[src/rtl/image_pkg.sv]
// -----------------------------------------------------------------------------
// image_pkg
// Shared definitions for the two-image pixel adder controller.
//   state_t        : controller FSM states (2-bit encoding)
//   DEF_*          : default BRAM address width, image depth, pixel width and
//                    input BRAM read latency
//   DEF_SUM_W      : default width of a pixel-pair sum (carry in the MSB)
//   sum_width()    : sum width for an arbitrary pixel width
// -----------------------------------------------------------------------------
package image_pkg;

   typedef enum logic [1:0] {
      ST_IDLE  = 2'd0,
      ST_RUN   = 2'd1,
      ST_DRAIN = 2'd2,
      ST_DONE  = 2'd3
   } state_t;

   localparam int DEF_ADDR_W = 6;
   localparam int DEF_DEPTH  = 64;
   localparam int DEF_DATA_W = 8;
   localparam int DEF_RD_LAT = 1;
   localparam int DEF_SUM_W  = DEF_DATA_W + 1;

   // Unsigned sum of two DATA_W-bit pixels needs one extra bit for the carry.
   function automatic int sum_width(input int data_w);
      return data_w + 1;
   endfunction

endpackage

[src/rtl/addr_delay_line.sv]
// -----------------------------------------------------------------------------
// addr_delay_line
// RD_LAT-stage shift register of {valid, addr}. Each read address issued to the
// input BRAMs travels alongside the BRAM pipeline so that it emerges on the
// same cycle as the corresponding read data.
// Ports:
//   clk        in   clock, rising edge
//   reset      in   asynchronous active-low reset (all stages invalid)
//   flush      in   synchronous clear of every valid bit
//   in_valid   in   a read is being issued this cycle
//   in_addr    in   address of that read
//   out_valid  out  last stage holds a read whose data is on the BRAM outputs
//   out_addr   out  address held in the last stage
//   any_valid  out  at least one stage holds an in-flight read
// -----------------------------------------------------------------------------
module addr_delay_line
   import image_pkg::*;
#(
   parameter int ADDR_W = DEF_ADDR_W,
   parameter int RD_LAT = DEF_RD_LAT
) (
   input  logic              clk,
   input  logic              reset,
   input  logic              flush,
   input  logic              in_valid,
   input  logic [ADDR_W-1:0] in_addr,
   output logic              out_valid,
   output logic [ADDR_W-1:0] out_addr,
   output logic              any_valid
);

   logic [RD_LAT-1:0] valid_reg;
   logic [ADDR_W-1:0] addr_reg [RD_LAT];

   always_ff @(posedge clk or negedge reset) begin
      if (!reset) begin
         valid_reg <= '0;
         for (int i = 0; i < RD_LAT; i++) begin
            addr_reg[i] <= '0;
         end
      end else if (flush) begin
         // Only the valid bits matter; stale addresses are never consumed.
         valid_reg <= '0;
      end else begin
         valid_reg[0] <= in_valid;
         addr_reg[0]  <= in_addr;
         for (int i = 1; i < RD_LAT; i++) begin
            valid_reg[i] <= valid_reg[i-1];
            addr_reg[i]  <= addr_reg[i-1];
         end
      end
   end

   assign out_valid = valid_reg[RD_LAT-1];
   assign out_addr  = addr_reg[RD_LAT-1];
   assign any_valid = |valid_reg;

endmodule

[src/rtl/image_add_ctrl.sv]
// -----------------------------------------------------------------------------
// image_add_ctrl
// Sequencing controller for the two-image pixel adder. A start pulse sweeps the
// shared read address across both input BRAMs (up or down), the read latency is
// absorbed by addr_delay_line, and each registered pixel-pair sum is written to
// the output BRAM at the address it was read from. done pulses after the last
// write. All outputs are registered.
// Ports:
//   clk                    in   clock, rising edge
//   reset                  in   asynchronous active-low reset
//   start                  in   one-cycle frame request (honoured only in IDLE)
//   dir                    in   scan direction sampled with start (1 = down)
//   abort                  in   cancel the frame in progress
//   busy                   out  frame in progress
//   done                   out  one-cycle pulse after the last output write
//   in_en                  out  read enable for both input BRAMs
//   in_addr                out  shared input BRAM read address
//   in_dout_1, in_dout_2   in   input BRAM read data
//   out_we                 out  output BRAM write enable
//   out_addr               out  output BRAM write address
//   out_din                out  registered sum in_dout_1 + in_dout_2
// -----------------------------------------------------------------------------
module image_add_ctrl
   import image_pkg::*;
#(
   parameter int ADDR_W = DEF_ADDR_W,
   parameter int DEPTH  = DEF_DEPTH,
   parameter int DATA_W = DEF_DATA_W,
   parameter int RD_LAT = DEF_RD_LAT
) (
   input  logic              clk,
   input  logic              reset,
   input  logic              start,
   input  logic              dir,
   input  logic              abort,
   output logic              busy,
   output logic              done,
   output logic              in_en,
   output logic [ADDR_W-1:0] in_addr,
   input  logic [DATA_W-1:0] in_dout_1,
   input  logic [DATA_W-1:0] in_dout_2,
   output logic              out_we,
   output logic [ADDR_W-1:0] out_addr,
   output logic [DATA_W:0]   out_din
);

   localparam int SUM_W = sum_width(DATA_W);
   localparam logic [ADDR_W-1:0] ADDR_TOP  = ADDR_W'(DEPTH - 1);
   localparam logic [ADDR_W-1:0] ADDR_ZERO = '0;
   localparam logic [ADDR_W-1:0] ADDR_ONE  = ADDR_W'(1);

   state_t            state_reg, state_next;
   logic              dir_reg;
   logic [ADDR_W-1:0] addr_reg;
   logic              in_en_reg, busy_reg, done_reg, out_we_reg;
   logic [ADDR_W-1:0] out_addr_reg;
   logic [SUM_W-1:0]  out_din_reg;

   logic              accept, last_issue, flush;
   logic              stage_valid, line_busy;
   logic [ADDR_W-1:0] stage_addr;

   // ---------------------------------------------------------------- FSM
   always_ff @(posedge clk or negedge reset) begin
      if (!reset) state_reg <= ST_IDLE;
      else        state_reg <= state_next;
   end

   always_comb begin
      state_next = state_reg;
      accept     = 1'b0;
      flush      = 1'b0;
      // The counter never wraps: the frame ends when the far edge is issued.
      last_issue = (addr_reg == (dir_reg ? ADDR_ZERO : ADDR_TOP));
      case (state_reg)
         ST_IDLE: begin
            if (start && !abort) begin
               accept     = 1'b1;
               state_next = ST_RUN;
            end
         end
         ST_RUN: begin
            if (abort) begin
               flush      = 1'b1;
               state_next = ST_IDLE;
            end else if (last_issue) begin
               state_next = ST_DRAIN;
            end
         end
         ST_DRAIN: begin
            if (abort) begin
               flush      = 1'b1;
               state_next = ST_IDLE;
            end else if (!line_busy) begin
               // Last read has left the delay line; its write is on the
               // outputs this cycle, so done lands on the following cycle.
               state_next = ST_DONE;
            end
         end
         ST_DONE: state_next = ST_IDLE;
         default: state_next = ST_IDLE;
      endcase
   end

   // ------------------------------------------------------ read pipeline
   addr_delay_line #(
      .ADDR_W (ADDR_W),
      .RD_LAT (RD_LAT)
   ) u_delay (
      .clk       (clk),
      .reset     (reset),
      .flush     (flush),
      .in_valid  (in_en_reg),
      .in_addr   (addr_reg),
      .out_valid (stage_valid),
      .out_addr  (stage_addr),
      .any_valid (line_busy)
   );

   // ----------------------------------------- counter and output registers
   always_ff @(posedge clk or negedge reset) begin
      if (!reset) begin
         dir_reg      <= 1'b0;
         addr_reg     <= '0;
         in_en_reg    <= 1'b0;
         busy_reg     <= 1'b0;
         done_reg     <= 1'b0;
         out_we_reg   <= 1'b0;
         out_addr_reg <= '0;
         out_din_reg  <= '0;
      end else begin
         // Status outputs are decoded from the next state so they line up
         // with the state they describe.
         busy_reg  <= (state_next == ST_RUN) || (state_next == ST_DRAIN);
         done_reg  <= (state_next == ST_DONE);
         in_en_reg <= (state_next == ST_RUN);

         if (accept) begin
            dir_reg  <= dir;
            addr_reg <= dir ? ADDR_TOP : ADDR_ZERO;
         end else if (state_reg == ST_RUN && !abort && !last_issue) begin
            addr_reg <= dir_reg ? (addr_reg - ADDR_ONE) : (addr_reg + ADDR_ONE);
         end

         out_we_reg <= stage_valid && !flush;
         if (stage_valid && !flush) begin
            out_addr_reg <= stage_addr;
            out_din_reg  <= SUM_W'(in_dout_1) + SUM_W'(in_dout_2);
         end
      end
   end

   assign busy     = busy_reg;
   assign done     = done_reg;
   assign in_en    = in_en_reg;
   assign in_addr  = addr_reg;
   assign out_we   = out_we_reg;
   assign out_addr = out_addr_reg;
   assign out_din  = out_din_reg;

endmodule

[config.mk]
export PLATFORM = asap7
export DESIGN_NAME = image_add_ctrl
export DESIGN_NICKNAME = d
export VERILOG_FILES = /design/src/rtl/image_pkg.sv /design/src/rtl/addr_delay_line.sv /design/src/rtl/image_add_ctrl.sv
export SDC_FILE = /design/constraint.sdc
export NUM_CORES = 1
export LEC_CHECK = 0
export BUFFER_PORTS_ARGS = -buffer_cell BUFx2_ASAP7_75t_R
export CAP_MARGIN = 40
export CORE_ASPECT_RATIO = 0.7
export CORE_MARGIN = 0.5
export CORE_UTILIZATION = 45
export CORNER = TC
export CTS_CLUSTER_SIZE = 30
export DETAILED_ROUTE_END_ITERATION = 6
export PLACE_DENSITY = 0.81
export SYNTH_ARGS = -nofsm -noshare
export SYNTH_HDL_FRONTEND = slang
export SYNTH_SLANG_ARGS = --single-unit
[constraint.sdc]
# times in ps, capacitances in fF
create_clock -name clk -period 360 [get_ports clk]
set_clock_uncertainty 10 [all_clocks]
set_input_delay 18 -clock clk [delete_from_list [all_inputs] [get_ports clk]]
set_output_delay 18 -clock clk [all_outputs]
set_load 2 [all_outputs]
-- Word level (Yosys, flattened, before mapping)
Index checks and enable logic that the tools add are counted.
- word-level logic and storage cells: 48
- output and inout port bits: 25
- bits of input ports: 21
- register bits: 35
- equal/unequal tests: 7
- mux-type cells: 16
- $add $sub $neg: 3
- reductions and logical operators: 11
- operator list (kind ; number):
    6-bit 2-to-1 mux ; 5
    2-bit 2-to-1 mux ; 5
    8-bit by 8-bit adder with 9-bit output ; 1
    2-bit equality test (second input constant) ; 4
    2-bit case mux with 4 select lines ; 1
    6-bit by 1-bit adder with 6-bit output (second input constant) ; 1
    6-bit equality test ; 1
    6-bit by 1-bit subtractor with 6-bit output (second input constant) ; 1
    1-bit 2-to-1 mux ; 5
    2-bit by 1-bit equality test with 1-bit output (second input constant) ; 2
    1-bit logical AND ; 4
    1-bit logical NOT ; 3
    2-bit logical NOT ; 1
    2-bit nonzero test ; 1
    2-bit OR reduction ; 1
    1-bit logical OR ; 1

-- Longest topological paths before layout
Gate-level depths: netlist of run 1.
- word-level depth: 7
- depth in mapped cells: 9
- mapped depth without buffers: 9

-- By module
A second synthesis of run 1 with hierarchy kept.
- cells, all modules: 226
- area, all modules: 31.260 um^2
- by module, submodules not included (module ; instances ; cells an instance ; area an instance (um^2) ; seq. area each (um^2)):
    image_add_ctrl ; 1 ; 196 ; 26.725 ; 10.614
    addr_delay_line ; 1 ; 30 ; 4.534 ; 2.654

-- Least setup slack after synthesis of run 1
OpenSTA, ideal clock, no wires.
- path kind: register -> register
- start point: register state_reg[0]
- end point: register out_addr_reg[3] (netlist: out_addr[3])
- path buffers: 2
- library setup time: 18.8 ps
- clock period less this slack: 301.2 ps
- cell stages (with the launch flop): 8
- required time: 331.2 ps
- arrival time: 272.4 ps
- path slack: 58.8 ps
- cells stage by stage: DFFASRHQNx1 > XOR2x2 > AO21x1 > BUFx2 > INVx1 > BUFx2 > NAND2x1 > OA21x2
- word-level cells in the longest chain between the ends: 5
- elaborated cells between the ends (all ways): 6
- classes of those cells: 2 x eq/ne; 1 x mux; 3 x reduce/logical
- ends and longest elaborated chain (element ; line ; RTL):
    start, declared ; image_add_ctrl.sv:52 ; state_t state_reg, state_next;
    start signal, assigned ; image_add_ctrl.sv:66 ; else state_reg <= state_next;
    2-bit by 1-bit equality test with 1-bit output or 2-bit equality test (tied branches) ; image_add_ctrl.sv:75 ; case (state_reg)
    2-bit OR reduction (no source line) (*) ; -- ;
    1-bit 2-to-1 mux (*) ; -- ;
    1-bit logical NOT (*) ; image_add_ctrl.sv:146 ; if (stage_valid && !flush) begin
    1-bit logical AND (*) ; image_add_ctrl.sv:146 ;
    end signal, assigned ; image_add_ctrl.sv:147 ; out_addr_reg <= stage_addr;
    end, declared ; image_add_ctrl.sv:56 ; logic [ADDR_W-1:0] out_addr_reg;
Mark *: on every way between the ends. The rest lies on a longest branch, timed or not.
A chain may end at the register's enable or synchronous reset.

-- Final worst setup path of run 1
- start point: register addr_reg[3] (netlist: in_addr[3])
- end point: register addr_reg[1] (netlist: in_addr[1])
- word-level cells in the longest chain between the ends: 4
- ends and longest elaborated chain (element ; line ; RTL):
    start, declared ; image_add_ctrl.sv:54 ; logic [ADDR_W-1:0] addr_reg;
    start signal, assigned ; image_add_ctrl.sv:140 ; addr_reg <= dir ? ADDR_TOP : ADDR_ZERO;
    start signal, assigned ; image_add_ctrl.sv:142 ; addr_reg <= dir_reg ? (addr_reg - ADDR_ONE) : (addr_reg + ADDR_ONE);
    6-bit equality test ; image_add_ctrl.sv:74 ; last_issue = (addr_reg == (dir_reg ? ADDR_ZERO : ADDR_TOP));
    1-bit logical NOT ; image_add_ctrl.sv:141 ; end else if (state_reg == ST_RUN && !abort && !last_issue) begin
    1-bit logical AND ; image_add_ctrl.sv:141 ;
    2-bit nonzero test (no source line) ; -- ;
Every way passes these cells.

==> impl_metrics.py, run 1 <==
metrics = {
    "status": {
        "outcome": "completed",
    },
    "place": {
        "gp_congestion": 0.536,
        "dp_hpwl_um": 403,
        "port_buffers": 45,
    },
    "cells_and_area": {
        "post-route-util_pct": 59.5,
        "finalNetCount": 326,
        "drive_gt1_share_pct": 43.2,
        "largest_reg_flops": 9,
        "fillerInstances": 358,
        "area_growth_pct": 25.2,
        "antenna-diode-count": 0,
    },
    "sta": {
        "worstMarginPinSlew_ps": 156,
        "slew_headroom_pct": 51.3,
        "setup_viol": 0,
        "setup_tns_ps": 0,
        "fin_crit_ps": 308,
        "slew_viol_final": 0,
        "hold_viol": 0,
        "grt_setup_unrepaired": "false",
        "fin_crit_sh_pct": 85.5,
        "fmax_mhz": 3250,
    },
    "synth": {
        "synth_top_area_share_pct": 44.9,
        "yosysSeqAreaShare_pct": 44.9,
        "ys_warn_count": 1,
        "syn_area_um2": 29.6,
        "synth_flop_cell": "DFFASRHQNx1",
        "synth_largest_area_cell": "DFFASRHQNx1",
        "syn_area_per_cell_um2": 0.144,
        "synthTopCellsByArea": "DFFASRHQNx1, OA21x2, NAND2x1",
        "synth.distinct_cells": 29,
        "synthCells": 206,
        "yosysMostFrequentCell": "INVx1",
        "async_reset_ff_share_pct": 100,
        "synth_common_cells": "INVx1, DFFASRHQNx1, OA21x2",
        "ys_ff_latch": 35,
    },
    "hold_path": {
        "min_path_cells": 5,
        "min_to": "in_addr[5]$_DFFE_PN0P_",
        "hp-start": "dir",
        "hp-class": "in2reg",
    },
    "routing": {
        "num_vias": 2150,
        "detail_route.vias_per_cell": 6.13,
        "drtIter0Drc": 37,
        "drcViolationCount": 0,
        "first_pass_iters": 2,
        "wl_per_cell_um": 1.49,
        "antenna_left": 0,
        "wirelength_um": 523,
    },
    "global_route": {
        "globalRouteOverflowTotal": 0,
        "grt_pass1_vias": 2038,
        "grt_max_degree": 36,
        "grt_usage_pct": 8.31,
        "grt_pass1_wl_um": 869,
    },
    "critical_path": {
        "crit_path_top_delay_cell": "DFFASRHQNx1",
        "crit_family": "simple AND/OR/NAND/NOR gates",
        "timing.rr.end": "in_addr[1]$_DFFE_PN0P_",
        "crit_fanout": 9,
        "required_ps": 390,
        "r2r_cells": 5,
        "worst-setup-path-type": "reg2reg",
        "crit_buf_inv": 0,
        "regToRegSetupSlack_ps": 52,
        "crit_chain": "OR3x1 -> OR5x1 -> AO31x2 -> OA211x2 -> AOI21x1",
        "cp-start-kind": "register",
        "reg2reg_from": "in_addr[3]$_DFFE_PN0P_",
        "crit_path_end_kind": "register",
        "critical-path-max-stage-delay_ps": 84,
        "cp.arrival_ps": 337,
    },
    "clock_tree": {
        "clock-sinks": 35,
        "root_buffer": "BUFx2",
        "numCtsBuffers": 5,
        "cts_max_level": 2,
        "cts_max_path_buffers": 2,
        "clk_pin_slew_ps": 37,
        "cts_tree": "built",
        "cts_setup_buffers": 0,
        "clkLatencyLatePin_ps": 54,
    },
    "floorplanning": {
        "coreArea_um2": 62.3,
        "die_x_um": 10.7,
        "die_h_um": 7.78,
        "start_util_pct": 47.5,
        "ios": 46,
        "core.rowCount": 24,
        "die_area_um2": 83.2,
    },
    "pwr": {
        "ir_drop_mv": 3.74,
        "p_seq_share_pct": 41.3,
        "power.clock.fraction_pct": 12.6,
        "intPower_uw": 295,
        "power_leakage_nw": 24.6,
        "p_per_area_nw_per_um2": 12800,
        "switching_share_pct": 37.8,
        "totalPowerFinal_uw": 474,
        "power_frac_comb_pct": 46.1,
        "power_switching_uw": 179,
    },
    "job": {
        "cap_viol_max_count": 0,
    },
}
==> area by class of cell <==
| cell class | instances | area, um2 | area share, % |
|---|---|---|---|
| tie cells | 35 | 1.53 | 4.13 |
| clock buffers | 5 | 0.365 | 0.984 |
| inverters | 37 | 1.62 | 4.37 |
| multi-input cells | 127 | 14.1 | 38.1 |
| clock inverters | 3 | 0.233 | 0.630 |
| repair buffers | 61 | 4.49 | 12.1 |
| flip-flops and latches | 35 | 13.3 | 35.8 |
| well taps | 48 | 1.40 | 3.78 |
==> layout by cell type (no fill, tap or decap), types with 7 or more instances in the layout <==
cell type / n
AND2x2: 9
AND4x1: 7
AO21x1: 12
BUFx2: 63
DFFASRHQNx1: 35
INVx1: 37
NAND2x1: 19
OA21x2: 21
TIEHIx1: 35
XNOR2x2: 8
==> stage by stage <==
| step | setup slack [ps] | std cells | instance area [um2] | hold WS, ps |
|---|---|---|---|---|
| detailed placement | 53.1 | 330 | 35.5 | 35.2 |
| global route | 45.8 | 351 | 37.0 | 0.528 |
| finish | 52.0 | 351 | 37.0 | 2.24 |
| floorplan | 58.8 | 240 | 31.1 | -13.2 |
| CTS | 54.1 | 350 | 37.0 | 0.659 |
| global placement | 58.0 | 330 | 35.5 | 34.3 |
==> worst max path at each step <==
stage,start,end,cells after the start
floorplan,state_reg[0]$_DFF_PN0_,out_addr[3]$_DFFE_PN0P_,7
global placement,in_addr[3]$_DFFE_PN0P_,in_addr[1]$_DFFE_PN0P_,5
detailed placement,in_addr[3]$_DFFE_PN0P_,in_addr[1]$_DFFE_PN0P_,5
CTS,in_addr[3]$_DFFE_PN0P_,in_addr[1]$_DFFE_PN0P_,5
global route,in_addr[1]$_DFFE_PN0P_,in_addr[2]$_DFFE_PN0P_,6
finish,in_addr[3]$_DFFE_PN0P_,in_addr[1]$_DFFE_PN0P_,5
==> tightest hold or removal path, stage by stage <==
cell     delay [ps]
BUFx2            15
BUFx2            19
BUFx2            18
INVx1             8
AOI21x1           9
==> routing by layer <==
metal	vias up	GRT usage [%]	routed length, um
M1	830	-	-
M2	1153	20.1	205
M3	143	15.1	240
M4	24	3.57	59
M5	0	1.96	17
M6	0	0	0
M7	-	0	0
==> repair_timing <==
action	4_1_cts	5_1_grt
endpoints found under the hold margin	45	1
hold buffers	12	1
gates resized for setup	0	0
==> kinds of logic (layout without fill, tap and decap cells) <==
| family | count (synthesis) | in the layout | synth area share (%) |
|---|---|---|---|
| other cells | 1 | 35 | 0.148 |
| flops | 35 | 35 | 44.9 |
| buf+inv | 43 | 106 | 7.20 |
| compound gates | 50 | 50 | 19.2 |
| simple gates | 57 | 57 | 17.8 |
| fa+ha+maj | 8 | 8 | 4.29 |
| xor+xnor | 12 | 12 | 6.51 |
==> power groups by stage <==
stage | logic, mW | clock network (mW) | registers (mW)
after floorplan | 0.162 | 0 | 0.195
after global placement | 0.214 | 0 | 0.199
after detailed placement | 0.215 | 0 | 0.200
after CTS | 0.219 | 0.0604 | 0.196
after global routing | 0.230 | 0.0646 | 0.198
final | 0.218 | 0.0597 | 0.196
Power figures use the tool's default switching activity.
==> run 2, diff against run 1 <==
--- a/config.mk
+++ b/config.mk
@@ -5,7 +5,6 @@
 export SDC_FILE = /design/constraint.sdc
 export NUM_CORES = 1
 export LEC_CHECK = 0
-export BUFFER_PORTS_ARGS = -buffer_cell BUFx2_ASAP7_75t_R
 export CAP_MARGIN = 40
 export CORE_ASPECT_RATIO = 0.7
 export CORE_MARGIN = 0.5
@@ -13,7 +12,9 @@
 export CORNER = TC
 export CTS_CLUSTER_SIZE = 30
 export DETAILED_ROUTE_END_ITERATION = 6
-export PLACE_DENSITY = 0.81
+export DONT_BUFFER_PORTS = 1
+export PLACE_DENSITY = 0.74
+export SLEW_MARGIN = 20
 export SYNTH_ARGS = -nofsm -noshare
 export SYNTH_HDL_FRONTEND = slang
 export SYNTH_SLANG_ARGS = --single-unit
==> run 2 against run 1 <==
  * Sequential power about the same
  * Setup slack got worse by 3.3 ps
  * Global-route usage increased by 0.30 points
  * Cell area decreased by 4.3%
  * Critical path depth unchanged
  * Die area unchanged
  * Utilization decreased by 2.6 points
  * Critical path type unchanged
  * Largest power group is now registers
  * Critical endpoint unchanged
  * Register-to-register slack got worse by 3 ps
  * Total power decreased by 2.6%
  * First-iteration DRC count increased by 59%
==> impl_metrics.py, run 2 (synthesis gave the netlist of run 1 again) <==
metrics = {
    "sta": {
        "fmax_mhz": 3210,
        "worstMarginPinSlew_ps": 148,
        "fin_crit_sh_pct": 86.5,
        "grt_setup_unrepaired": "false",
        "fin_crit_ps": 311,
        "setup_viol": 0,
        "slew_headroom_pct": 53.8,
        "hold_viol": 0,
        "slew_viol_final": 0,
        "setup_tns_ps": 0,
    },
    "critical_path": {
        "critical-path-max-stage-delay_ps": 82,
        "worst-setup-path-type": "reg2reg",
        "timing.rr.end": "in_addr[1]$_DFFE_PN0P_",
        "cp-start-kind": "register",
        "regToRegSetupSlack_ps": 49,
        "critPathLaunch": "in_addr[4]$_DFFE_PN0P_",
        "crit_buf_inv": 0,
        "crit_chain": "OR3x1 -> OR5x1 -> AO31x2 -> OA211x2 -> AOI21x1",
        "crit_path_end_kind": "register",
        "crit_path_top_delay_cell": "DFFASRHQNx1",
        "crit_family": "simple AND/OR/NAND/NOR gates",
        "crit_fanout": 9,
        "required_ps": 383,
        "cp.arrival_ps": 334,
        "r2r_cells": 5,
        "reg2reg_from": "in_addr[4]$_DFFE_PN0P_",
    },
    "clock_tree": {
        "clk_pin_slew_ps": 34,
        "numCtsBuffers": 5,
        "root_buffer": "BUFx2",
        "cts-resized-gates": 0,
        "cts_max_level": 2,
        "clock-sinks": 35,
        "cts_max_path_buffers": 2,
        "cts_tree": "built",
        "clkLatencyLatePin_ps": 52,
    },
    "place": {
        "port_buffers": 0,
        "gp_congestion": 0.573,
        "dp_hpwl_um": 403,
    },
    "cells_and_area": {
        "antenna-diode-count": 0,
        "finalNetCount": 301,
        "post-route-util_pct": 56.9,
        "final_common_cell": "BUFx2",
        "largest_reg_flops": 9,
        "area_growth_pct": 19.8,
        "layout_common_cells": "BUFx2, INVx1, DFFASRHQNx1, TIEHIx1, OA21x2",
        "drive_gt1_share_pct": 38.1,
    },
    "floorplanning": {
        "coreArea_um2": 62.3,
        "die_area_um2": 83.2,
        "ios": 46,
        "die_h_um": 7.78,
        "die_x_um": 10.7,
        "start_util_pct": 47.5,
        "core.rowCount": 24,
    },
    "pwr": {
        "switching_share_pct": 36.6,
        "ir_drop_mv": 3.55,
        "power_switching_uw": 169,
        "p_per_area_nw_per_um2": 13000,
        "p_seq_share_pct": 42.6,
        "power.clock.fraction_pct": 16.3,
        "power_leakage_nw": 23.2,
        "power_frac_comb_pct": 41.1,
        "intPower_uw": 292,
    },
    "hold_path": {
        "min_path_cells": 3,
        "hp-start": "abort",
        "hp-class": "in2reg",
        "min_to": "u_delay.any_valid$_DFF_PN0_",
    },
    "routing": {
        "num_vias": 2115,
        "wl_per_cell_um": 1.69,
        "antenna_left": 0,
        "drtIter0Drc": 59,
        "wirelength_um": 551,
        "detail_route.vias_per_cell": 6.49,
        "drcViolationCount": 0,
        "first_pass_iters": 4,
    },
    "global_route": {
        "grt_max_degree": 36,
        "globalRouteOverflowTotal": 0,
        "grt_pass1_wl_um": 892,
        "grt_usage_pct": 8.61,
        "grt_pass1_vias": 1945,
    },
    "status": {
        "outcome": "completed",
    },
    "job": {
        "cap_viol_max_count": 0,
    },
}
## run 2: changes by cell type in the layout (fill, tap and decap cells not counted)
cell	change
INVx3	-1
BUFx2	-25
INVx4	-1
BUFx8	+1
BUFx10	+1
## run 2: metrics by stage
stage          instances  hold slack [ps]  worst slack [ps]  power [mW]  area (um2)
2_1_floorplan        240            -13.2              58.8       0.358        31.1
3_3_place_gp         285            -12.8              57.9       0.373        32.2
3_5_place_dp         285            -12.7              53.9       0.374        32.2
4_1_cts              321             1.16              50.8       0.461        35.1
5_1_grt              326            0.111              41.3       0.477        35.4
6_report             326             3.77              48.7       0.461        35.4
## run 2: worst max path at each step
stage / cells past startpoint / slack [ps] / to
final: 5 / 49 / in_addr[1]$_DFFE_PN0P_
after global routing: 8 / 41 / out_din[0]$_DFFE_PN0P_
after CTS: 6 / 51 / in_addr[2]$_DFFE_PN0P_
after floorplan: 7 / 59 / out_addr[3]$_DFFE_PN0P_
after global placement: 6 / 58 / in_addr[2]$_DFFE_PN0P_
after detailed placement: 6 / 54 / in_addr[2]$_DFFE_PN0P_
## run 2: what timing repair did
action                    4_1_cts  5_1_grt
hold endpoints to repair       59        3
hold buffers                   28        5
setup buffers                   0        0
## run 2: final cells by class
| cell class | count | area, um2 |
|---|---|---|
| clock buffer | 7 | 0.744 |
| clock inverter | 1 | 0.0729 |
| fill | 347 | 26.9 |
| inverter | 37 | 1.62 |
| multi-input combinational | 127 | 14.1 |
| sequential | 35 | 13.3 |
| tap | 48 | 1.40 |
| tie | 35 | 1.53 |
| timing repair buffer | 36 | 2.67 |
## run 2: power groups by stage
stage,combinational (mW),clock [mW],sequential (mW)
after floorplan,0.162,0,0.195
after global placement,0.174,0,0.199
after detailed placement,0.174,0,0.200
after CTS,0.188,0.0763,0.196
after global routing,0.199,0.0802,0.199
final,0.190,0.0754,0.196
## run 2: routing by layer
metal	wire (um)	vias up	GRT usage (%)
M4	74	25	3.37
M7	0	-	0
M2	219	1144	21.8
M6	0	0	0
M3	240	166	15.5
M1	-	780	-
M5	16	0	1.59
## run 2: worst register-to-register path, stage delays in order (launching register included)
cell and delay (ps):
DFFASRHQNx1 82, OR3x1 41, OR5x1 63, AO31x2 39, OA211x2 44, AOI21x1 13
==> run 3, diff against run 2 <==
--- a/config.mk
+++ b/config.mk
@@ -8,12 +8,11 @@
 export CAP_MARGIN = 40
 export CORE_ASPECT_RATIO = 0.7
 export CORE_MARGIN = 0.5
-export CORE_UTILIZATION = 45
+export CORE_UTILIZATION = 30
 export CORNER = TC
-export CTS_CLUSTER_SIZE = 30
+export CTS_CLUSTER_SIZE = 20
 export DETAILED_ROUTE_END_ITERATION = 6
 export DONT_BUFFER_PORTS = 1
-export PLACE_DENSITY = 0.74
 export SLEW_MARGIN = 20
 export SYNTH_ARGS = -nofsm -noshare
 export SYNTH_HDL_FRONTEND = slang
==> run 3 against run 2 <==
  * Sequential power about the same
  * Critical path depth increased by 3
  * First-iteration DRC count decreased by 15%
  * Setup slack got worse by 8.5 ps
  * Register-to-register slack got worse by 9 ps
  * Utilization decreased by 20 points
  * Cell area decreased by 0.12%
  * Via count decreased by 2.3%
  * Global-route usage decreased by 2.4 points
  * Non-clock buffer count decreased by 6
==> impl_metrics.py, run 3 (synthesis gave the netlist of run 1 again) <==
metrics = {
    "status": {
        "outcome": "completed",
    },
    "sta": {
        "fin_crit_sh_pct": 88.8,
        "worstMarginPinSlew_ps": 157,
        "slew_viol_final": 0,
        "slew_headroom_pct": 50.9,
        "setup_tns_ps": 0,
        "fin_crit_ps": 320,
        "fmax_mhz": 3130,
        "hold_viol": 0,
        "setup_viol": 0,
        "grt_setup_unrepaired": "false",
    },
    "clock_tree": {
        "cts_max_path_buffers": 2,
        "cts-resized-gates": 0,
        "clk_pin_slew_ps": 22,
        "cts_tree": "built",
        "root_buffer": "BUFx4",
        "cts_max_level": 2,
        "clkLatencyLatePin_ps": 55,
        "clock-sinks": 35,
        "numCtsBuffers": 5,
    },
    "global_route": {
        "grt_pass1_vias": 1925,
        "grt_max_degree": 36,
        "grt_usage_pct": 6.22,
        "globalRouteOverflowTotal": 0,
        "grt_pass1_wl_um": 922,
    },
    "place": {
        "dpl_cell_area_um2": 32.6,
        "dp_cells": 297,
        "dp_hpwl_um": 416,
        "port_buffers": 0,
        "gp_congestion": 0.566,
    },
    "pwr": {
        "intPower_uw": 298,
        "power_switching_uw": 167,
        "power_leakage_nw": 22.8,
        "ir_drop_mv": 1.84,
        "totalPowerFinal_uw": 465,
        "p_seq_share_pct": 42.3,
        "power.clock.fraction_pct": 17.3,
        "switching_share_pct": 36.0,
        "p_per_area_nw_per_um2": 13100,
        "power_frac_comb_pct": 40.5,
    },
    "floorplanning": {
        "die_h_um": 9.31,
        "coreArea_um2": 95.4,
        "start_util_pct": 31.0,
        "die_x_um": 12.9,
        "ios": 46,
        "core.rowCount": 30,
        "die_area_um2": 120,
    },
    "routing": {
        "first_pass_iters": 3,
        "detail_route.vias_per_cell": 6.23,
        "drcViolationCount": 0,
        "wirelength_um": 577,
        "wl_per_cell_um": 1.74,
        "num_vias": 2067,
        "antenna_left": 0,
        "drtIter0Drc": 50,
    },
    "critical_path": {
        "cp-start-kind": "register",
        "worst-setup-path-type": "reg2reg",
        "required_ps": 389,
        "cp.arrival_ps": 349,
        "crit_fanout": 21,
        "crit_path_end_kind": "register",
    },
    "cells_and_area": {
        "area_growth_pct": 19.7,
        "finalNetCount": 295,
        "fin_area_um2": 35.4,
        "drive_gt1_share_pct": 36.8,
        "antenna-diode-count": 0,
        "stdcell_count": 332,
        "final_common_cell": "INVx1",
        "layout_common_cells": "INVx1, DFFASRHQNx1, TIEHIx1",
        "largest_reg_flops": 9,
        "post-route-util_pct": 37.1,
    },
    "hold_path": {
        "hp-class": "in2reg",
    },
    "job": {
        "cap_viol_max_count": 0,
    },
}
[run 3: cell count changes in the layout (fill, tap and decap cells not counted), sizes merged]
cell,previous run,this run
INV,38,37
BUF,43,38
[run 3: final timing paths]
kind | start | to | slack (ps) | cells past startpoint
worst max register to register | state_reg[0]$_DFF_PN0_ | out_din[0]$_DFFE_PN0P_ | 40 | 8
worst max-delay path | state_reg[0]$_DFF_PN0_ | out_din[0]$_DFFE_PN0P_ | 40 | 8
worst min register to register | in_en$_DFF_PN0_ | u_delay.any_valid$_DFF_PN0_ | 53 | 1
max in group asynchronous | reset | state_reg[0]$_DFF_PN0_ | 296 | 3
min in group asynchronous | reset | u_delay.out_addr[3]$_DFFE_PN0N_ | 11 | 3
worst min-delay path | abort | state_reg[1]$_DFF_PN0_ | 3 | 4
[run 3: worst max-delay path, cell delays in order (launching register included)]
cell and delay (ps):
DFFASRHQNx1 84, XOR2x2 45, AO21x1 23, INVx1 21, BUFx3 43, OAI21x1 14
BUFx2 20, OA21x2 20, BUFx2 17
[run 3: power by group through the flow]
| stage | Combinational, mW | Sequential, mW | Clock [mW] |
|---|---|---|---|
| floorplan | 0.162 | 0.195 | 0 |
| global placement | 0.175 | 0.200 | 0 |
| detailed placement | 0.176 | 0.200 | 0 |
| CTS | 0.189 | 0.197 | 0.0822 |
| global route | 0.199 | 0.199 | 0.0862 |
| finish | 0.188 | 0.197 | 0.0802 |
[run 3: area by class of cell]
| type | count | area, um2 |
|---|---|---|
| fill | 481 | 60.0 |
| multi-input combinational | 127 | 14.1 |
| sequential | 35 | 13.3 |
| timing repair buffer | 30 | 2.23 |
| tap | 60 | 1.75 |
| inverter | 37 | 1.62 |
| tie | 35 | 1.53 |
| clock buffer | 8 | 0.860 |
[run 3: per-layer routing]
metal	wire, um	share of wire [%]	vias to the layer above	track usage [%]
M4	52	9.0	38	2.55
M7	0	0	-	0
M2	253	44	1137	15.7
M5	25	4.3	0	1.64
M6	0	0	0	0
M3	245	42	124	10.7
M1	-	-	768	-
[run 3: through the flow]
stage / setup WS, ps / hold WS (ps)
CTS: 43.3 / 1.42
floorplan: 58.8 / -13.2
global route: 31.1 / 1.01
detailed placement: 53.9 / -11.9
finish: 40.2 / 3.33
global placement: 56.5 / -11.9
[run 3: what timing repair did]
item / in CTS / in global routing
hold endpoints to repair: 59 / 0
hold buffers: 27 / 0
setup buffers: 0 / 0
